This run uses the IHP SG13G2 PDK with a modified .lib file. The gates' delay, capacitance and power values were changed, so the results differ from those of the original IHP SG13G2. The other PDK files (.lef, .gds, wire RC) are unchanged.

File: src/rtl/popcount_arb_pkg.sv
// Shared types and width helpers for the popcount arbiter.
package popcount_arb_pkg;

  typedef enum logic [1:0] {
    ST_IDLE    = 2'd0,
    ST_ISSUE   = 2'd1,
    ST_WAIT    = 2'd2,
    ST_RESPOND = 2'd3
  } state_t;

  function automatic int cnt_width(input int width);
    return $clog2(width + 1);
  endfunction

  function automatic int idx_width(input int n);
    return (n > 1) ? $clog2(n) : 1;
  endfunction

endpackage

File: src/rtl/rr_arbiter.sv
// Round-robin pick: search starts one past last_served and wraps.
module rr_arbiter
  import popcount_arb_pkg::*;
#(
  parameter  int NUM_REQ = 4,
  localparam int IW      = idx_width(NUM_REQ)
) (
  input  logic [NUM_REQ-1:0] req,
  input  logic [IW-1:0]      last_served,
  output logic [NUM_REQ-1:0] gnt_onehot,
  output logic [IW-1:0]      gnt_idx,
  output logic               gnt_valid
);

  logic [IW-1:0] w_idx;
  logic [IW-1:0] w_pos;
  logic          w_found;

  always_comb begin
    w_idx   = '0;
    w_pos   = '0;
    w_found = 1'b0;
    for (int k = 1; k <= NUM_REQ; k++) begin
      w_pos = IW'((int'(last_served) + k) % NUM_REQ);
      if (!w_found && req[w_pos]) begin
        w_found = 1'b1;
        w_idx   = w_pos;
      end
    end
  end

  genvar gi;
  generate
    for (gi = 0; gi < NUM_REQ; gi++) begin : g_onehot
      assign gnt_onehot[gi] = w_found && (w_idx == IW'(gi));
    end
  endgenerate

  assign gnt_idx   = w_idx;
  assign gnt_valid = w_found;

endmodule

File: src/rtl/popcount_arbiter.sv
// Arbitrates NUM_REQ requesters onto one shared bit-count datapath.
// Optional WAIT timeout abort enabled by defining POPCOUNT_ARB_TIMEOUT_EN.
module popcount_arbiter
  import popcount_arb_pkg::*;
#(
  parameter  int NUM_REQ = 4,
  parameter  int WIDTH   = 8,
  parameter  int TIMEOUT = 64,
  localparam int CW      = cnt_width(WIDTH),
  localparam int IW      = idx_width(NUM_REQ)
) (
  input  logic                     clk,
  input  logic                     rst_n,
  input  logic [NUM_REQ-1:0]       req,
  input  logic [NUM_REQ*WIDTH-1:0] req_data,
  output logic [NUM_REQ-1:0]       gnt,
  output logic                     dp_go,
  output logic [WIDTH-1:0]         dp_data,
  input  logic                     dp_done,
  input  logic [CW-1:0]            dp_count,
  output logic                     resp_valid,
  input  logic                     resp_ready,
  output logic [IW-1:0]            resp_id,
  output logic [CW-1:0]            resp_count,
  output logic                     resp_err
);

  state_t               r_state;
  state_t               w_state_next;
  logic [IW-1:0]        r_last;
  logic [WIDTH-1:0]     r_data;
  logic                 r_dp_go;
  logic [IW-1:0]        r_resp_id;
  logic [CW-1:0]        r_resp_count;
  logic [NUM_REQ-1:0]   w_arb_onehot;
  logic [IW-1:0]        w_arb_idx;
  logic                 w_arb_valid;
  logic [WIDTH-1:0]     w_sel_data;
  logic                 w_timeout;

  rr_arbiter #(
    .NUM_REQ (NUM_REQ)
  ) u_rr (
    .req         (req),
    .last_served (r_last),
    .gnt_onehot  (w_arb_onehot),
    .gnt_idx     (w_arb_idx),
    .gnt_valid   (w_arb_valid)
  );

  assign w_sel_data = req_data[int'(w_arb_idx)*WIDTH +: WIDTH];

`ifdef POPCOUNT_ARB_TIMEOUT_EN
  localparam int TW = $clog2(TIMEOUT + 1);

  logic [TW-1:0] r_wait_cnt;
  logic          r_resp_err;

  // Counter sits at 0 on WAIT entry, so WAIT cycle k sees r_wait_cnt == k.
  always_ff @(posedge clk or negedge rst_n) begin
    if (!rst_n) begin
      r_wait_cnt <= '0;
    end else if (r_state == ST_WAIT) begin
      r_wait_cnt <= r_wait_cnt + 1'b1;
    end else begin
      r_wait_cnt <= '0;
    end
  end

  assign w_timeout = (r_state == ST_WAIT) && !dp_done && (r_wait_cnt == TW'(TIMEOUT - 1));

  always_ff @(posedge clk or negedge rst_n) begin
    if (!rst_n) begin
      r_resp_err <= 1'b0;
    end else if (r_state == ST_WAIT) begin
      if (dp_done) begin
        r_resp_err <= 1'b0;
      end else if (w_timeout) begin
        r_resp_err <= 1'b1;
      end
    end
  end

  assign resp_err = r_resp_err;
`else
  assign w_timeout = 1'b0;
  assign resp_err  = 1'b0;
`endif

  always_ff @(posedge clk or negedge rst_n) begin
    if (!rst_n) begin
      r_state <= ST_IDLE;
    end else begin
      r_state <= w_state_next;
    end
  end

  always_comb begin
    w_state_next = r_state;
    case (r_state)
      ST_IDLE:    if (w_arb_valid) w_state_next = ST_ISSUE;
      ST_ISSUE:   w_state_next = ST_WAIT;
      ST_WAIT:    if (dp_done || w_timeout) w_state_next = ST_RESPOND;
      ST_RESPOND: if (resp_ready) w_state_next = ST_IDLE;
      default:    w_state_next = ST_IDLE;
    endcase
  end

  always_ff @(posedge clk or negedge rst_n) begin
    if (!rst_n) begin
      r_last       <= IW'(NUM_REQ - 1);
      r_data       <= '0;
      r_dp_go      <= 1'b0;
      r_resp_id    <= '0;
      r_resp_count <= '0;
    end else begin
      // dp_go is registered off ISSUE, landing two cycles after the grant.
      r_dp_go <= (r_state == ST_ISSUE);
      case (r_state)
        ST_IDLE: begin
          if (w_arb_valid) begin
            r_resp_id <= w_arb_idx;
            r_data    <= w_sel_data;
          end
        end
        ST_WAIT: begin
          if (dp_done) begin
            r_resp_count <= dp_count;
          end else if (w_timeout) begin
            r_resp_count <= '0;
          end
        end
        ST_RESPOND: begin
          if (resp_ready) r_last <= r_resp_id;
        end
        default: ;
      endcase
    end
  end

  // Grant is the only output with a combinational path from req; rst_n gates it.
  always_comb begin
    gnt        = (rst_n && (r_state == ST_IDLE)) ? w_arb_onehot : '0;
    resp_valid = (r_state == ST_RESPOND);
  end

  assign dp_go      = r_dp_go;
  assign dp_data    = r_data;
  assign resp_id    = r_resp_id;
  assign resp_count = r_resp_count;

endmodule

File: config.mk
export PLATFORM = ihp-sg13g2
export DESIGN_NAME = popcount_arbiter
export DESIGN_NICKNAME = d
export VERILOG_FILES = /design/src/rtl/popcount_arb_pkg.sv /design/src/rtl/rr_arbiter.sv /design/src/rtl/popcount_arbiter.sv
export SDC_FILE = /design/constraint.sdc
export NUM_CORES = 1
export LEC_CHECK = 0
export ABC_AREA = 1
export BUFFER_PORTS_ARGS = -buffer_cell sg13g2_buf_1
export CAP_MARGIN = 20
export CORE_MARGIN = 18
export CORE_UTILIZATION = 40
export DETAILED_ROUTE_END_ITERATION = 8
export LIB_FILES = /design/modified/sg13g2_stdcell_typ_1p20V_25C.lib
export PLACE_DENSITY = 0.74
export SYNTH_ARGS = -nofsm -noshare
export SYNTH_HDL_FRONTEND = slang
export SYNTH_SLANG_ARGS = --single-unit
File: constraint.sdc
create_clock -name clk -period 0.99 [get_ports clk]
set_input_delay 0.2475 -clock clk [delete_from_list [all_inputs] [get_ports clk]]
set_output_delay 0.2475 -clock clk [all_outputs]
set_load 0.05 [all_outputs]
File: ihp-sg13g2_excerpts/config.mk
# From ihp-sg13g2/config.mk (excerpt)
# The design's config.mk overrides what is set with ?=.
export DONT_USE_CELLS += \
sg13g2_lgcp_1 \
sg13g2_sighold \
sg13g2_slgcp_1 \
sg13g2_dfrbp_2
export MIN_ROUTING_LAYER    ?= Metal2
export MAX_ROUTING_LAYER    ?= Metal5
File: ihp-sg13g2_excerpts/tech.lef
# From ihp-sg13g2/lef/sg13g2_tech.lef (excerpt)
LAYER Metal1
  TYPE ROUTING ;
  DIRECTION HORIZONTAL ;
  PITCH 0.42 ;
  WIDTH 0.16 ;
END Metal1
LAYER Metal2
  TYPE ROUTING ;
  DIRECTION VERTICAL ;
  PITCH 0.48 ;
  WIDTH 0.20 ;
END Metal2
LAYER Metal3
  TYPE ROUTING ;
  DIRECTION HORIZONTAL ;
  PITCH 0.42 ;
  WIDTH 0.20 ;
END Metal3
LAYER Metal4
  TYPE ROUTING ;
  DIRECTION VERTICAL ;
  PITCH 0.48 ;
  WIDTH 0.20 ;
END Metal4
LAYER Metal5
  TYPE ROUTING ;
  DIRECTION HORIZONTAL ;
  PITCH 0.42 ;
  WIDTH 0.20 ;
END Metal5
# From ihp-sg13g2/lef/sg13g2_stdcell.lef (excerpt)
SITE CoreSite
  CLASS CORE ;
  SIZE 0.48 BY 3.78 ;
END CoreSite
File: ihp-sg13g2_excerpts/setRC.tcl
# From ihp-sg13g2/setRC.tcl (excerpt)
# Resistance in kohm and capacitance in pF, per um of wire. Final timing uses extracted values instead.
set_layer_rc -layer Metal2 -resistance 2.53519E-03 -capacitance 1.69121E-04
set_layer_rc -layer Metal3 -resistance 1.54329E-03 -capacitance 1.82832E-04
set_layer_rc -layer Metal4 -resistance 6.31424E-04 -capacitance 1.66454E-04
set_layer_rc -layer Metal5 -resistance 6.84051E-04 -capacitance 8.57431E-05
set_wire_rc -signal -resistance 2.07259E-03 -capacitance 1.73072E-04
set_wire_rc -clock -resistance 2.48603E-03 -capacitance 1.44812E-04
File: ihp-sg13g2_excerpts/modified/cells.lib
/* Modified .lib (not the original IHP SG13G2 values) */
/* An excerpt, not the whole library; the values are the modified ones that the flow read. Cells:
   for some kinds of gate, the type with the most instances after synthesis (run 1). Some cells of
   the worst setup path after synthesis (run 1) are included. Some of that path's arcs have their
   delay table, with only the index points near the path's slews and loads. The other tables are
   samples, cut to their first index points. Other cells, attributes and tables are omitted. */
/* /design/modified/sg13g2_stdcell_typ_1p20V_25C.lib (modified) */
library (sg13g2_stdcell_typ_1p20V_25C) {
  delay_model : table_lookup;
  capacitive_load_unit (1,pf);
  leakage_power_unit : "1pW";
  time_unit : "1ns";
  voltage_unit : "1V";
  nom_voltage : 1.2;
  power_lut_template (POWER_7x7ds1) {
    variable_1 : input_transition_time;
    variable_2 : total_output_net_capacitance;
  }
  lu_table_template (TIMING_DELAY_7x7ds1) {
    variable_1 : input_net_transition;
    variable_2 : total_output_net_capacitance;
  }
  power_lut_template (passive_POWER_7x1ds1) {
    variable_1 : input_transition_time;
  }
  cell (sg13g2_a21oi_1) {
    area : 9.072;
    cell_leakage_power : 295.351;
    pin (Y) {
      direction : "output";
      function : "!((A1*A2)+B1)";
      max_capacitance : 0.3;
      internal_power () {
        related_pin : "B1";
        rise_power (POWER_7x7ds1) {
          index_1 ("0.0186, 0.0966, 0.174");
          index_2 ("0.001, 0.0234, 0.039");
          values ( \
            "0.0019843, 0.00238021, 0.00234369", \
            "0.00193171, 0.00216001, 0.00220251", \
            "0.00206797, 0.00209228, 0.00214493" \
          );
        }
      }
    }
    pin (A1) {
      direction : "input";
      capacitance : 0.00271253;
    }
    pin (A2) {
      direction : "input";
      capacitance : 0.00274454;
    }
    pin (B1) {
      direction : "input";
      capacitance : 0.00259046;
    }
  }
  cell (sg13g2_a21oi_2) {
    area : 14.5152;
    pin (Y) {
      direction : "output";
      function : "!((A1*A2)+B1)";
      max_capacitance : 0.6;
      timing () {
        related_pin : "A2";
        timing_sense : negative_unate;
        timing_type : combinational;
        cell_fall (TIMING_DELAY_7x7ds1) {
          index_1 ("0.0186, 0.0966");
          index_2 ("0.001, 0.0468");
          values ( \
            "0.0264713, 0.0896513", \
            "0.0446553, 0.113953" \
          );
        }
      }
    }
    pin (A1) {
      direction : "input";
      capacitance : 0.00523174;
    }
    pin (A2) {
      direction : "input";
      capacitance : 0.00547225;
    }
    pin (B1) {
      direction : "input";
      capacitance : 0.0050761;
    }
  }
  cell (sg13g2_buf_1) {
    area : 7.2576;
    cell_leakage_power : 283.515;
    pin (X) {
      direction : "output";
      function : "A";
      max_capacitance : 0.3;
    }
    pin (A) {
      direction : "input";
      capacitance : 0.00194652;
    }
  }
  cell (sg13g2_buf_8) {
    area : 23.5872;
    pin (X) {
      direction : "output";
      function : "A";
      max_capacitance : 2.4;
      timing () {
        related_pin : "A";
        timing_sense : positive_unate;
        timing_type : combinational;
        cell_fall (TIMING_DELAY_7x7ds1) {
          index_1 ("0.0186, 0.0966");
          index_2 ("0.001, 0.1872, 0.312");
          values ( \
            "0.0371941, 0.0758646, 0.0969382", \
            "0.0591168, 0.0985011, 0.11961" \
          );
        }
      }
    }
    pin (A) {
      direction : "input";
      capacitance : 0.00736657;
    }
  }
  cell (sg13g2_dfrbpq_1) {
    area : 48.9888;
    cell_leakage_power : 903.613;
    pin (Q) {
      direction : "output";
      function : "IQ";
      max_capacitance : 0.3;
      timing () {
        related_pin : "CLK";
        timing_sense : non_unate;
        timing_type : rising_edge;
        cell_rise (TIMING_DELAY_7x7ds1) {
          index_1 ("0.0186, 0.0966");
          index_2 ("0.001, 0.0234");
          values ( \
            "0.12505, 0.177245", \
            "0.155106, 0.207762" \
          );
        }
      }
    }
    pin (CLK) {
      direction : "input";
      capacitance : 0.00290816;
      internal_power () {
        rise_power (passive_POWER_7x1ds1) {
          index_1 ("0.0186, 0.0966, 0.174");
          values ( \
            "0.00894791, 0.00863501, 0.00865639" \
          );
        }
      }
    }
    pin (D) {
      direction : "input";
      capacitance : 0.0014906;
    }
    pin (RESET_B) {
      direction : "input";
      capacitance : 0.00534099;
    }
    ff (IQ,IQN) {
      clear : "RESET_B'";
      clocked_on : "CLK";
      next_state : "D";
    }
  }
  cell (sg13g2_inv_1) {
    area : 5.4432;
    cell_leakage_power : 164.438;
    pin (Y) {
      direction : "output";
      function : "!(A)";
      max_capacitance : 0.3;
      timing () {
        related_pin : "A";
        timing_sense : negative_unate;
        timing_type : combinational;
        cell_rise (TIMING_DELAY_7x7ds1) {
          index_1 ("0.0186, 0.0966");
          index_2 ("0.001, 0.0234, 0.039");
          values ( \
            "0.0143953, 0.0594278, 0.0896959", \
            "0.0278834, 0.0891653, 0.120639" \
          );
        }
      }
    }
    pin (A) {
      direction : "input";
      capacitance : 0.00255203;
    }
  }
  cell (sg13g2_mux2_1) {
    area : 18.144;
    cell_leakage_power : 534.556;
    pin (X) {
      direction : "output";
      function : "(!S*A0)+(S*A1)";
      max_capacitance : 0.3;
      timing () {
        related_pin : "A0";
        timing_sense : positive_unate;
        timing_type : combinational;
        cell_rise (TIMING_DELAY_7x7ds1) {
          index_1 ("0.0186, 0.0966");
          index_2 ("0.001, 0.0234, 0.039");
          values ( \
            "0.0513233, 0.0972002, 0.126037", \
            "0.0743939, 0.120487, 0.149386" \
          );
        }
      }
    }
    pin (A0) {
      direction : "input";
      capacitance : 0.00255811;
    }
    pin (A1) {
      direction : "input";
      capacitance : 0.00265384;
    }
    pin (S) {
      direction : "input";
      capacitance : 0.00464629;
    }
  }
  cell (sg13g2_nand2_1) {
    area : 7.2576;
    cell_leakage_power : 122.681;
    pin (Y) {
      direction : "output";
      function : "!(A*B)";
      max_capacitance : 0.3;
      timing () {
        related_pin : "A";
        timing_sense : negative_unate;
        timing_type : combinational;
        cell_rise (TIMING_DELAY_7x7ds1) {
          index_1 ("0.0186, 0.0966");
          index_2 ("0.001, 0.0234");
          values ( \
            "0.0190831, 0.0729627", \
            "0.0367127, 0.108791" \
          );
        }
      }
    }
    pin (A) {
      direction : "input";
      capacitance : 0.00259734;
    }
    pin (B) {
      direction : "input";
      capacitance : 0.00268031;
    }
  }
  cell (sg13g2_nor2_1) {
    area : 7.2576;
    pin (Y) {
      direction : "output";
      function : "!(A+B)";
      max_capacitance : 0.3;
      timing () {
        related_pin : "B";
        timing_sense : negative_unate;
        timing_type : combinational;
        cell_fall (TIMING_DELAY_7x7ds1) {
          index_1 ("0.0186, 0.0966");
          index_2 ("0.001, 0.0234");
          values ( \
            "0.0142602, 0.0479314", \
            "0.0280777, 0.0778577" \
          );
        }
      }
    }
    pin (A) {
      direction : "input";
      capacitance : 0.0035576;
    }
    pin (B) {
      direction : "input";
      capacitance : 0.0034153;
    }
  }
  cell (sg13g2_nor2_2) {
    area : 10.8864;
    pin (Y) {
      direction : "output";
      function : "!(A+B)";
      max_capacitance : 0.3;
      timing () {
        related_pin : "A";
        timing_sense : negative_unate;
        timing_type : combinational;
        cell_fall (TIMING_DELAY_7x7ds1) {
          index_1 ("0.0186, 0.0966");
          index_2 ("0.001, 0.0234");
          values ( \
            "0.0153691, 0.033031", \
            "0.0317784, 0.0597779" \
          );
        }
      }
    }
    pin (A) {
      direction : "input";
      capacitance : 0.00678988;
    }
    pin (B) {
      direction : "input";
      capacitance : 0.00655705;
    }
  }
  cell (sg13g2_nor3_1) {
    area : 9.072;
    cell_leakage_power : 159.741;
    pin (Y) {
      direction : "output";
      function : "!(A+B+C)";
      max_capacitance : 0.3;
      internal_power () {
        related_pin : "C";
        rise_power (POWER_7x7ds1) {
          index_1 ("0.0186, 0.0966");
          index_2 ("0.001, 0.0234");
          values ( \
            "0.00273746, 0.00303858", \
            "0.00261306, 0.00284088" \
          );
        }
      }
    }
    pin (A) {
      direction : "input";
      capacitance : 0.00352285;
    }
    pin (B) {
      direction : "input";
      capacitance : 0.00353604;
    }
    pin (C) {
      direction : "input";
      capacitance : 0.00339155;
    }
  }
  cell (sg13g2_nor4_1) {
    area : 10.8864;
    pin (Y) {
      direction : "output";
      function : "!(A+B+C+D)";
      max_capacitance : 0.3;
      timing () {
        related_pin : "C";
        timing_sense : negative_unate;
        timing_type : combinational;
        cell_rise (TIMING_DELAY_7x7ds1) {
          index_1 ("0.0186, 0.0966");
          index_2 ("0.0234, 0.039, 0.0648");
          values ( \
            "0.236956, 0.356109, 0.552839", \
            "0.253752, 0.373317, 0.570541" \
          );
        }
      }
    }
    pin (A) {
      direction : "input";
      capacitance : 0.0034945;
    }
    pin (B) {
      direction : "input";
      capacitance : 0.00351351;
    }
    pin (C) {
      direction : "input";
      capacitance : 0.00347763;
    }
    pin (D) {
      direction : "input";
      capacitance : 0.00331413;
    }
  }
  cell (sg13g2_tielo) {
    area : 7.2576;
    cell_leakage_power : 80.4087;
    pin (L_LO) {
      direction : "output";
      function : "0";
    }
  }
  cell (sg13g2_xnor2_1) {
    area : 14.5152;
    cell_leakage_power : 424.592;
    pin (Y) {
      direction : "output";
      function : "!(A^B)";
      max_capacitance : 0.3;
      timing () {
        related_pin : "A";
        timing_sense : non_unate;
        timing_type : combinational;
        cell_rise (TIMING_DELAY_7x7ds1) {
          index_1 ("0.0186, 0.0966");
          index_2 ("0.001, 0.0234, 0.039");
          values ( \
            "0.0348135, 0.119306, 0.176862", \
            "0.0524402, 0.139893, 0.197683" \
          );
        }
      }
    }
    pin (A) {
      direction : "input";
      capacitance : 0.00466609;
    }
    pin (B) {
      direction : "input";
      capacitance : 0.0042233;
    }
  }
}
# results with the modified .lib
# Word level (Yosys, flattened, before mapping)

Cells that the tools add are included.

Flip-flop bits (word level): 19
Bits of input ports: 44
Output and inout bits: 21
Word-level logic and storage cells: 63

Add/sub/neg operators: 4
$lt $le $gt $ge: 4
Eq/ne operators: 9
Shift operators: 1
Mux-type cells: 22
Reductions and logical operators: 17

Operators with widths:

| kind                                                       | count |
|---|---|
| indexed part select 32 x 6 -> 8 bit                        | 1 |
| two-way mux 2 bit                                          | 7 |
| less-than comparator 2 x 3 -> 1 bit, second input constant | 4 |
| binary-select mux 1 bit (select 2 bit)                     | 4 |
| == test 2 bit, second input constant                       | 4 |
| logical AND 1 bit                                          | 8 |
| two-way mux 1 bit                                          | 8 |
| two-way mux 4 bit                                          | 2 |
| case mux 2 bit (4 select lines)                            | 1 |
| AND reduction 2 bit                                        | 3 |
| adder 2 x 1 -> 2 bit, second input constant                | 2 |
| adder 2 bit, second input constant                         | 2 |
| == test 2 x 1 -> 1 bit, second input constant              | 2 |
| zero test 2 bit                                            | 2 |
| inequality test 2 x 1 -> 1 bit, second input constant      | 2 |
| zero test 1 bit                                            | 3 |
| AND reduction 3 bit                                        | 1 |
| inequality test 2 bit, second input constant               | 1 |

# Depth between registers and ports, before layout

Gate-level depths: netlist (run 1).

Depth after elaboration: 16
Depth in mapped cells: 13
Gate-level depth less buffers: 12

# Modules after synthesis

Synthesis (run 1) repeated with hierarchy kept, for this count alone.

Cells, all modules: 197
Area total of the unflattened synthesis: 2514.8 sq um

Modules (own cells, without submodules):

| module           | times used | cells an instance | area each (sq um) | seq. area each (sq um) |
|---|---|---|---|---|
| popcount_arbiter | 1          | 150               | 2021.2            | 930.8 |
| rr_arbiter       | 1          | 47                | 493.5             | 0.0 |

# Worst setup path before layout (run 1)

No wires, ideal clock.

Kind: input port to output port
Start: input port req[0]
End: output port gnt[0]
Arrival: 1.031 ns
Data required time: 0.742 ns
Setup slack: -0.289 ns
Cell stages on the path: 9
Path buffers: 2
Cells stage by stage: nor2_1 > nor2_1 > nor2_1 > nor2_2 > nand2_1 > a21oi_2 > buf_8 > buf_8 > nor4_1

Cells in the longest elaborated chain, start to end: 15
Elaborated cells between the ends (all ways): 25
Those cells by class: 17 x mux; 8 x reduce/logical

Ends and longest elaborated chain:

| what                                    | line                    | text |
|---|---|---|
| from (decl)                             | popcount_arbiter.sv:14  | `input logic [NUM_REQ-1:0] req,` |
| binary-select mux 1 bit (select 2 bit)  | rr_arbiter.sv:25        | `if (!w_found && req[w_pos]) begin` |
| two-way mux 1 bit (implied by the code) | rr_arbiter.sv:25        |  |
| two-way mux 1 bit                       | rr_arbiter.sv:25        |  |
| zero test 1 bit                         | rr_arbiter.sv:25        |  |
| logical AND 1 bit                       | rr_arbiter.sv:25        |  |
| two-way mux 1 bit                       | rr_arbiter.sv:25        |  |
| zero test 1 bit                         | rr_arbiter.sv:25        |  |
| logical AND 1 bit                       | rr_arbiter.sv:25        |  |
| two-way mux 1 bit                       | rr_arbiter.sv:25        |  |
| zero test 1 bit                         | rr_arbiter.sv:25        |  |
| logical AND 1 bit                       | rr_arbiter.sv:25        |  |
| two-way mux 2 bit                       | rr_arbiter.sv:25        |  |
| zero test 2 bit                         | rr_arbiter.sv:35        | `assign gnt_onehot[gi] = w_found && (w_idx == IW'(gi));` |
| logical AND 1 bit (*)                   | rr_arbiter.sv:35        |  |
| two-way mux 4 bit (*)                   | popcount_arbiter.sv:143 | `gnt = (rst_n && (r_state == ST_IDLE)) ? w_arb_onehot : '0;` |
| to (decl)                               | popcount_arbiter.sv:16  | `output logic [NUM_REQ-1:0] gnt,` |

Every way passes the cells marked *; elsewhere a longest branch is shown, timed or not. The select of a mux whose other input is x is not followed.

# Final worst setup path (run 1)

Start: register r_last[0]
End: output port gnt[2]

Cells in the longest elaborated chain, start to end: 16
Elaborated cells between the ends (all ways): 29
Those cells by class: 4 x add/sub; 1 x eq/ne; 17 x mux; 7 x reduce/logical

Ends and longest elaborated chain:

| what                                    | line                    | text |
|---|---|---|
| from (decl)                             | popcount_arbiter.sv:30  | `logic [IW-1:0] r_last;` |
| from (signal assigned)                  | popcount_arbiter.sv:111 | `r_last <= IW'(NUM_REQ - 1);` |
| from (signal assigned)                  | popcount_arbiter.sv:134 | `if (resp_ready) r_last <= r_resp_id;` |
| adder 2 x 1 -> 2 bit                    | rr_arbiter.sv:24        | `w_pos = IW'((int'(last_served) + k) % NUM_REQ);` |
| binary-select mux 1 bit (select 2 bit)  | rr_arbiter.sv:25        |  |
| two-way mux 1 bit (implied by the code) | rr_arbiter.sv:25        |  |
| two-way mux 1 bit                       | rr_arbiter.sv:25        |  |
| zero test 1 bit                         | rr_arbiter.sv:25        |  |
| logical AND 1 bit                       | rr_arbiter.sv:25        |  |
| two-way mux 1 bit                       | rr_arbiter.sv:25        |  |
| zero test 1 bit                         | rr_arbiter.sv:25        |  |
| logical AND 1 bit                       | rr_arbiter.sv:25        |  |
| two-way mux 1 bit                       | rr_arbiter.sv:25        |  |
| zero test 1 bit                         | rr_arbiter.sv:25        |  |
| logical AND 1 bit                       | rr_arbiter.sv:25        |  |
| two-way mux 2 bit                       | rr_arbiter.sv:25        |  |
| == test 2 bit                           | rr_arbiter.sv:35        |  |
| logical AND 1 bit (*)                   | rr_arbiter.sv:35        |  |
| two-way mux 4 bit (*)                   | popcount_arbiter.sv:143 |  |

Marks and branches as above.

# The excerpt's cells in the synthesized netlist (run 1)

Instances and area:

| cell             | count | total area (sq um) |
|---|---|---|
| nor3_1           | 32    | 290.3 |
| nor2_1           | 27    | 196.0 |
| inv_1            | 26    | 141.5 |
| a21oi_1          | 20    | 181.4 |
| dfrbpq_1         | 19    | 930.8 |
| nand2_1          | 8     | 58.1 |
| a21oi_2          | 7     | 101.6 |
| nor2_2           | 7     | 76.2 |
| mux2_1           | 4     | 72.6 |
| buf_1            | 3     | 21.8 |
| buf_8            | 2     | 47.2 |
| xnor2_1          | 1     | 14.5 |
| nor4_1           | 1     | 10.9 |
| tielo            | 1     | 7.3 |
| other types (11) | 29    | 323.0 |
| total            | 187   | 2473.0 |

# Worst setup path after synthesis (run 1), arc by arc

No wires, ideal clock.

Kind: input port to output port
Arrival at the input port: 0.2475 ns

Arc by arc:

| cell    | pins    | edges        | input transition (ns) | load (pF) | cell delay (ns) | output arrival (ns) |
|---|---|---|---|---|---|---|
| nor2_1  | A to Y  | fall to rise | 0.0000                | 0.0102    | 0.0582          | 0.3057 |
| nor2_1  | B to Y  | rise to fall | 0.0660                | 0.0036    | 0.0277          | 0.3334 |
| nor2_1  | A to Y  | fall to rise | 0.0182                | 0.0095    | 0.0596          | 0.3929 |
| nor2_2  | A to Y  | rise to fall | 0.0624                | 0.0051    | 0.0289          | 0.4218 |
| nand2_1 | A to Y  | fall to rise | 0.0180                | 0.0056    | 0.0299          | 0.4517 |
| a21oi_2 | A2 to Y | rise to fall | 0.0308                | 0.0122    | 0.0450          | 0.4966 |
| buf_8   | A to X  | fall to fall | 0.0380                | 0.0395    | 0.0507          | 0.5473 |
| buf_8   | A to X  | fall to fall | 0.0182                | 0.0355    | 0.0442          | 0.5916 |
| nor4_1  | C to Y  | fall to rise | 0.0170                | 0.0500    | 0.4396          | 1.0312 |

Arrival: 1.0312 ns
Data required time: 0.7425 ns
Setup slack: -0.2887 ns

# results with the modified .lib
==> results of run 1 <==
final cells by class:
cell class | instances | area share [%]
multi-input combinational | 130 | 41.10
sequential | 19 | 27.60
timing repair buffer | 96 | 23.58
inverter | 29 | 4.930
clock buffer | 6 | 2.572
tie | 1 | 0.2144
worst min path at each step:
| stage | start | to | slack [ns] | cells past startpoint |
|---|---|---|---|---|
| floorplan | r_state[1] | dp_go | 0.21 | 1 |
| global placement | resp_id[1] | r_last[1] | 0.20 | 1 |
| detailed placement | resp_id[1] | r_last[1] | 0.21 | 1 |
| CTS | resp_id[1] | r_last[1] | 0.21 | 1 |
| global route | dp_data[0] | dp_data[0] | 0.23 | 2 |
| finish | resp_id[1] | r_last[1] | 0.21 | 1 |
cells by family (layout without fill, tap and decap cells):
family / count (synthesis) / in the layout / share of synthesized area, %
other: 1 / 1 / 0.2935
XOR/XNOR: 2 / 2 / 1.174
multiplexers: 4 / 4 / 2.935
flip-flops: 19 / 19 / 37.64
AO/OA/AOI/OAI: 27 / 27 / 11.45
buffers and inverters: 37 / 131 / 12.11
AND/OR/NAND/NOR: 97 / 97 / 34.41
state kept, by name, summed over array words and instances (netlist names):
| signal | flops |
|---|---|
| dp_data | 8 |
| dp_go | 1 |
| r_last | 2 |
| r_state | 2 |
| resp_count | 4 |
| resp_id | 2 |
placed cells by master (no fill, tap or decap), drive strengths merged:
| cell type | n |
|---|---|
| xnor2 | 1 |
| buf | 102 |
| nor4 | 1 |
| nor2 | 34 |
| nand3 | 4 |
| xor2 | 1 |
| dfrbpq | 19 |
| nand2b | 1 |
| a21oi | 27 |
| tielo | 1 |
| nand3b | 1 |
| nor2b | 10 |
| inv | 29 |
| nor3 | 33 |
| mux2 | 4 |
| nand2 | 13 |
per-layer routing:
metal	up-vias	part of all wire (%)	global-route usage [%]
Metal1	809	-	-
Metal2	656	51	14.92
Metal3	24	47	11.10
Metal4	0	1.9	0
Metal5	-	0	0
critical path, delay by kind of cell (launching register included):
kind	cells	cell delay, ns
buffers and inverters	3	0.18
and+or+nand+nor	4	0.22
DFF	1	0.15
AOI/OAI and AO/OA	2	0.09
xor gates and xnor gates	1	0.08
what timing repair did:
action,CTS,global route
cloned,0,0
pin swaps,13,3
setup buffers,4,1
endpoints found under the setup margin,4,11
hold buffers,0,0
gates resized for setup,20,16
per-stage QoR:
stage	setup TNS (ns)	util [%]	cell area, um^2	worst slack (ns)
final	-0.2666	57.24	3386	-0.06918
after global routing	-0.5531	57.24	3386	-0.1362
after CTS	-0.2931	55.61	3290	-0.08171
after detailed placement	-0.6037	51.78	3063	-0.09148
after global placement	-0.4443	51.78	3063	-0.06630
after floorplan	-0.1877	-	2551	-0.09250
==> results.md, run 1 <==
- Status: complete, but fails checks
- Failing checks: setup timing
- Critical Path RT: 0.74 ns
- Syn. warnings: 1
- Clk sinks: 19
- First-pass GRT wire length: 9158 um
- Total iterations of the first detailed-routing run: 4
- Share of cells above drive strength 1: 25.62%
- Yosys reg bits: 19
- Final Max Slew Viols: 0
- Post-placement cell count: 270
- CTS tree: done
- CP max stage cell: dfrbpq_2
- Die W: 114.6 um
- DR vias: 1489
- I/O Buffers: 63
- CTS buffer count: 5
- Max-fanout violation count: 0
- PnR worst setup slack: -0.06918 ns
- Antenna violations before repair: 0
- Top-count cell post-synth: nor3_1
- Hold Fails Final Rpt: 0
- Synthesized area: 2473 um^2
- Ant diodes: 0
- RD Place Congestion: 0.5770
- Worst-Skew Late Latency: 0.11 ns
- Well Taps: 0
- Via density: 5.299
- Final Net Count: 326
- Final worst path period need: 1.059 ns
- Area Growth Syn to Fin: 36.90%
- Area share of the largest cell type after synthesis: 37.64%
- Max Cap Viol: 0
- Worst EP arrival: 0.81 ns
- Worst reg2reg endpoint: dp_data[7]
- Final period util: 107.0%
- Worst hold-check slack: 0.2125 ns
- FF/Latch Area: 934.4 um^2
- Register area share after synthesis: 37.64%
- Crit start category: flop
- Count of cell types in the netlist: 25
- Critical R2R Launch: r_last[0]
- GRT overflow: 0
- Longest Clk Path Bufs: 2
- Vias in the first global route: 1562
- Setup Skew: 0.004291 ns
- Synth Area per Inst: 13.22 um^2
- Crit path cell chain: buf_4 -> xor2_1 -> a21oi_2 -> nor2_2 -> nand2_1 -> nor2_1 -> a21oi_2 -> buf_8 -> nor3_2 -> buf_8
- H-Tree Depth: 2
- Final WL: 6038 um
- Slew at the pin closest to its max-slew limit: 0.2196 ns
- Clock Tree Root: buf_4
- Max Clk Rate: 944.1 MHz
- Area of the multi-input gates: 1392 um^2
- Finish-stage setup viols: 4
- Unrepaired setup endpoints after global routing: yes
- WL/cell: 21.49 um
- Final non-filler cell total: 281
- Synth Instances: 187
- Yosys top cell by area: dfrbpq_1
- Core area: 5915 um^2
- Metal3 wire len: 2815 um
- Routed Antenna Nets: 0
- Crit Path Category: flop to primary output
- Metal4 WL post-DR: 115 um
- Metal2 WL: 3107 um
- DRC: 0
- All-layer global routing usage: 6.399%
- Largest stage delay, worst path: 0.15 ns
- Starting DRT DRC Count: 82
- Synth cell count leaders: nor3_1, nor2_1, inv_1
- Die footprint: 13140 um^2
- Row count: 20
- Flop-to-flop setup slack: 0.05 ns
- Hold WC Path Type: flop to flop
- CP Capture Type: primary output
- Synth Flop Type: dfrbpq_1
- Reg2reg path depth: 13
- Critical path endpoint: gnt[2]
- Clock slew at reported path FFs: 0.02 ns
- CP Max Fanout: 6
- Crit path from: r_last[0]
- # IOs: 65
- Synth Net Count: 231
- Initial Util: 41.81%
- Synth area leaders: dfrbpq_1, nor3_1, nor2_1
- Die Ht: 114.6 um
- Slew HR: 91.24%
- Placed wire-length estimate: 4749 um
- # fillers: 364
- Pin count of the biggest net entering global routing: 9
Power of run 1 is left out: the tool's default activity adds up to more than one toggle a clock period on the data nets, which glitch-free logic cannot reach.
==> run 2: changes to the inputs <==
Settings changed: PLACE_DENSITY 0.74 to 0.68.
Clock period 0.99 ns to 1.2 ns, I/O delays scaled along.
# results with the modified .lib
==> run 2 against run 1 <==
  * The flow now finishes without violations
  * Non-clock buffer count fell by 4
  * Critical endpoint unchanged
  * Clock-buffer cell count did not move
  * Flip-flop and latch count did not move
  * Largest cell class unchanged
  * Cell area fell by 4.8%
  * Clock skew fell by 0.0016 ns
  * Critical path depth rose by 1
  * Global-route usage fell by 0.056 points
==> results.md, run 2 (synthesis gave the netlist of run 1 again) <==
- Unrepaired setup endpoints after global routing: yes
- Row count: 20
- Pin count of the biggest net entering global routing: 9
- Critical Path RT: 0.90 ns
- H-Tree Depth: 2
- Max Cap Viol: 0
- Worst EP arrival: 0.87 ns
- Comb pwr share: 63.9%
- Area of the multi-input gates: 1290 um^2
- Setup Skew: 0.002707 ns
- Slew HR: 92.06%
- Crit start category: input pin
- Vias in the first global route: 1489
- Reg2reg path depth: 14
- Antenna violations before repair: 0
- Design area: 3222 um^2
- Leading cell type in the layout, fill and taps excluded: buf_1
- DR vias: 1442
- Status: finished clean
- Critical R2R Launch: r_last[0]
- All-layer global routing usage: 6.343%
- Power, Total: 4267 uW
- Finish-stage setup viols: 0
- Final Max Slew Viols: 0
- Hold WC Path Type: flop to flop
- # IOs: 65
- Metal2 WL: 3116 um
- Peak VDD IR: 0.02318 V
- Placed wire-length estimate: 4951 um
- Die footprint: 13140 um^2
- Net Sw Power: 2154 uW
- RD Place Congestion: 0.5828
- Starting DRT DRC Count: 45
- Clock Tree Root: buf_4
- Max-fanout violation count: 0
- Crit path from: req[0]
- # fillers: 365
- Initial Util: 41.81%
- I/O Buffers: 63
- DRC: 0
- Ant diodes: 0
- Metal4 WL post-DR: 127 um
- Core area: 5915 um^2
- Slew at the pin closest to its max-slew limit: 0.1992 ns
- Clock slew at reported path FFs: 0.02 ns
- Commonest non-fill, non-tap cells in the layout: buf_1, nor3_1, inv_1
- Hold Fails Final Rpt: 0
- Longest Clk Path Bufs: 2
- Total iterations of the first detailed-routing run: 4
- Final worst path period need: 1.166 ns
- Final period util: 97.20%
- Setup_tns: 0 ns
- First-pass GRT wire length: 8949 um
- GRT overflow: 0
- Final Net Count: 322
- Largest register FFs: 8
- Clk sinks: 19
- CP Max Fanout: 3
- Leak: 0.2847 uW
- Register share of total power: 28.1%
- Crit Path Category: input pin to primary output
- Clock share of power: 8.0%
- Crit path cell chain: buf_1 -> nor2_2 -> nor2_2 -> nor2_2 -> inv_2 -> nor2_2 -> nand3_1 -> nor2b_2 -> buf_2 -> nor3_2 -> buf_8
- PD cells: 1324 nW/um^2
- Post-DP Area: 2979 um^2
- Worst-Skew Late Latency: 0.11 ns
- CTS buffer count: 5
- Share of cells above drive strength 1: 16.97%
- Final WL: 5929 um
- Max Clk Rate: 857.3 MHz
- FF/Latch Area: 932.6 um^2
- Largest stage delay, worst path: 0.09 ns
- Area Growth Syn to Fin: 30.30%
- CP Capture Type: primary output
- CP most frequent cell: nor2_2
- Sw frac: 50.49%
- Worst reg2reg endpoint: dp_data[5]
- Routed Antenna Nets: 0
- Well Taps: 0
- Die W: 114.6 um
- Flop-to-flop setup slack: 0.15 ns
- Cell Int Power: 2113 uW
- CP max stage cell: nand3_1
- Via density: 5.206
- Metal3 wire len: 2686 um
- Die Ht: 114.6 um
- CTS tree: done
- WL/cell: 21.40 um
- Critical path endpoint: gnt[2]
-- run 2: changes by cell type in the layout (fill, tap and decap cells not counted), moves of 2 or more --
cell | before | now
nor2_2 | 14 | 11
buf_1 | 83 | 85
buf_2 | 7 | 3
nand2_1 | 4 | 7
nand2_2 | 9 | 6
a21oi_1 | 16 | 20
a21oi_2 | 11 | 7
nor3_2 | 12 | 4
nor3_1 | 21 | 29
nor2_1 | 20 | 23
-- run 2: power groups by stage --
stage                     combinational, uW  clock [uW]  sequential [uW]
after floorplan                        1680           0             1580
final                                  2730         343             1200
after CTS                              2570         346             1210
after detailed placement               2560           0             1210
after global placement                 2520           0             1200
after global routing                   3050         370             1230
-- run 2: critical path, delay by kind of cell --
kind	cells	cell delay, ns
AND/OR/NAND/NOR	7	0.38
buffers and inverters	4	0.20
-- run 2: repair_timing --
item / in CTS / in global routing
setup buffers: 0 / 8
pin swaps: 0 / 5
hold buffers: 0 / 0
gates resized for setup: 1 / 16
cloned: 0 / 0
setup endpoints to repair: 3 / 4
-- run 2: cell type report --
type                    count  area share, %
tie cells                   1         0.2252
multi-input cells         130          40.03
repair buffers             92          22.92
flip-flops and latches     19          28.94
inverters                  29          5.180
clock buffers               6          2.703
-- run 2: per-stage QoR --
stage	hold WS, ns	setup slack [ns]	utilization (%)	cells
2_1_floorplan	0.2127	0.004149	-	187
4_1_cts	0.2218	0.007103	51.87	269
3_3_place_gp	0.2140	0.02802	50.37	263
5_1_grt	0.2359	-0.02793	54.48	277
6_report	0.2187	0.03359	54.48	277
3_5_place_dp	0.2144	0.002770	50.37	263
-- run 2: layer usage --
layer	GRT usage, %	vias up	part of all wire (%)
Metal3	10.70	34	45
Metal2	15.17	611	53
Metal1	-	797	-
Metal5	0	-	0
Metal4	0	0	2.1
-- run 2: how the worst min path moves through the flow --
| stage | startpoint | end | slack [ns] | cells after the start |
|---|---|---|---|---|
| after global placement | resp_id[0] | r_last[0] | 0.21 | 1 |
| final | dp_data[3] | dp_data[3] | 0.22 | 2 |
| after detailed placement | dp_data[0] | dp_data[0] | 0.21 | 2 |
| after floorplan | r_state[1] | dp_go | 0.21 | 1 |
| after CTS | dp_data[3] | dp_data[3] | 0.22 | 2 |
| after global routing | resp_id[0] | r_last[0] | 0.24 | 1 |
No activity file was read; power rests on OpenSTA's default activity.
==> run 3: changes to the inputs <==
Settings changed: RECOVER_POWER from default to 100.
# results with the modified .lib
==> run 3 against run 2 <==
  * Clock skew unchanged
  * Clock power about the same
  * Worst hold slack unchanged
  * Maximum frequency down 0.14%
  * Highest routed layer unchanged
  * First-iteration DRC count unchanged
  * Sequential power about the same
  * Total power about the same
  * Cell count unchanged
  * Critical endpoint unchanged
  * Non-clock buffer count unchanged
  * Via count unchanged
==> results.md, run 3 (synthesis gave the netlist of run 1 again) <==
- CTS tree: done
- Starting DRT DRC Count: 45
- DRC: 0
- Final Max Slew Viols: 0
- Setup Skew: 0.002707 ns
- Max Clk Rate: 856.1 MHz
- PD cells: 1325 nW/um^2
- Clock slew at reported path FFs: 0.02 ns
- Well Taps: 0
- Clk sinks: 19
- DR vias: 1442
- GRT overflow: 0
- Metal2 Use GR: 15.17%
- Final WL: 5931 um
- Peak VDD IR: 0.02318 V
- Crit start category: input pin
- Min-delay src: dp_data[3]
- Ant diodes: 0
- Largest register FFs: 8
- Hold Buf Count CTS: 0
- Routed Antenna Nets: 0
- Power, Total: 4264 uW
- Hold Fails Final Rpt: 0
- WL/cell: 21.41 um
- Max Cap Viol: 0
- Area Growth Syn to Fin: 30.15%
- CTS buffer count: 5
- Hold WC Path Type: flop to flop
- Critical Path RT: 0.90 ns
- Crit Path Category: input pin to primary output
- Leading cell type in the layout, fill and taps excluded: buf_1
- Status: finished clean
- Die W: 114.6 um
- Crit path from: req[0]
- Finish-stage setup viols: 0
- CP Max Fanout: 3
- Initial Util: 41.81%
- Final non-filler cell total: 277
- Area of the multi-input gates: 1286 um^2
- # IOs: 65
- CP Capture Type: primary output
- First-pass GRT wire length: 8949 um
- Final Net Count: 322
- Metal4 Use GR: 0%
- Pin count of the biggest net entering global routing: 9
- Via density: 5.206
- Slew HR: 92.06%
- Slew at the pin closest to its max-slew limit: 0.1992 ns
- Longest Clk Path Bufs: 2
- Total iterations of the first detailed-routing run: 4
- Die footprint: 13140 um^2
- RD Place Congestion: 0.5828
- # fillers: 366
- Antenna violations before repair: 0
- Commonest non-fill, non-tap cells in the layout: buf_1, nor3_1, inv_1
- Core area: 5915 um^2
- Critical R2R Launch: r_last[0]
- Row count: 20
- I/O Buffers: 63
- Vias in the first global route: 1489
- Die Ht: 114.6 um
- All-layer global routing usage: 6.343%
- Placed wire-length estimate: 4951 um
- Worst-Skew Late Latency: 0.11 ns
- FF/Latch Area: 932.6 um^2
- GR peak layer: Metal2
- Grt Metal3 use: 10.70%
- Final period util: 97.34%
- Final worst path period need: 1.168 ns
- Leak: 0.2845 uW
- Worst EP arrival: 0.87 ns
- H-Tree Depth: 2
- Clock Tree Root: buf_4
- Post-placement cell count: 263
- Unrepaired setup endpoints after global routing: yes
- Share of cells above drive strength 1: 16.61%
- Max-fanout violation count: 0
## run 3: cell types whose count changed in the layout (fill, tap and decap cells not counted)
cell | previous run | this run
nor2_2 | 11 | 10
nor2_1 | 23 | 24
## run 3: metrics by stage
stage	setup slack, ns	util (%)	instance area (um^2)	setup TNS (ns)	hold slack, ns
floorplan	0.004149	-	2495	0	0.2127
global placement	0.02802	50.37	2979	0	0.2140
detailed placement	0.002770	50.37	2979	0	0.2144
CTS	0.007103	51.87	3068	0	0.2218
global route	-0.03284	54.42	3219	-0.04260	0.2359
finish	0.03192	54.42	3219	0	0.2187
## run 3: report_power, final
part,switching (uW),internal [uW]
Clock,148,195
Combinational,1870,853
Sequential,134,1060
Total,2150,2110
## run 3: worst paths after layout
kind | end | slack [ns] | cells past startpoint
max | gnt[2] | 0.03 | 11
min | dp_data[3] | 0.22 | 2
max reg2reg | dp_data[5] | 0.15 | 14
min reg2reg | dp_data[3] | 0.22 | 2
max in group asynchronous | resp_count[2] | 0.54 | 4
min in group asynchronous | dp_data[4] | 0.41 | 2
## run 3: metal layers
layer	vias to the layer above	routed length, um
Metal1	797	-
Metal5	-	0
Metal3	34	2687
Metal2	611	3117
Metal4	0	127
## run 3: final cells by class
| class | instances | area share (%) |
|---|---|---|
| tie | 1 | 0.2255 |
| clock buffer | 6 | 2.706 |
| multi-input combinational | 130 | 39.97 |
| sequential | 19 | 28.97 |
| timing repair buffer | 92 | 22.94 |
| inverter | 29 | 5.186 |
## run 3: timing repair
item | CTS | global route
setup endpoints to repair | 3 | 4
pin swaps | 0 | 5
gates resized for setup | 1 | 16
setup buffers | 0 | 8
endpoints found under the hold margin | 0 | 0
## run 3: worst max-delay path: stages
cell and delay [ns]:
buf_1 0.06, nor2_2 0.03, nor2_1 0.03, nor2_2 0.06, inv_2 0.03, nor2_2 0.03, nand3_1 0.09, nor2b_2 0.08
buf_2 0.05, nor3_2 0.06, buf_8 0.06
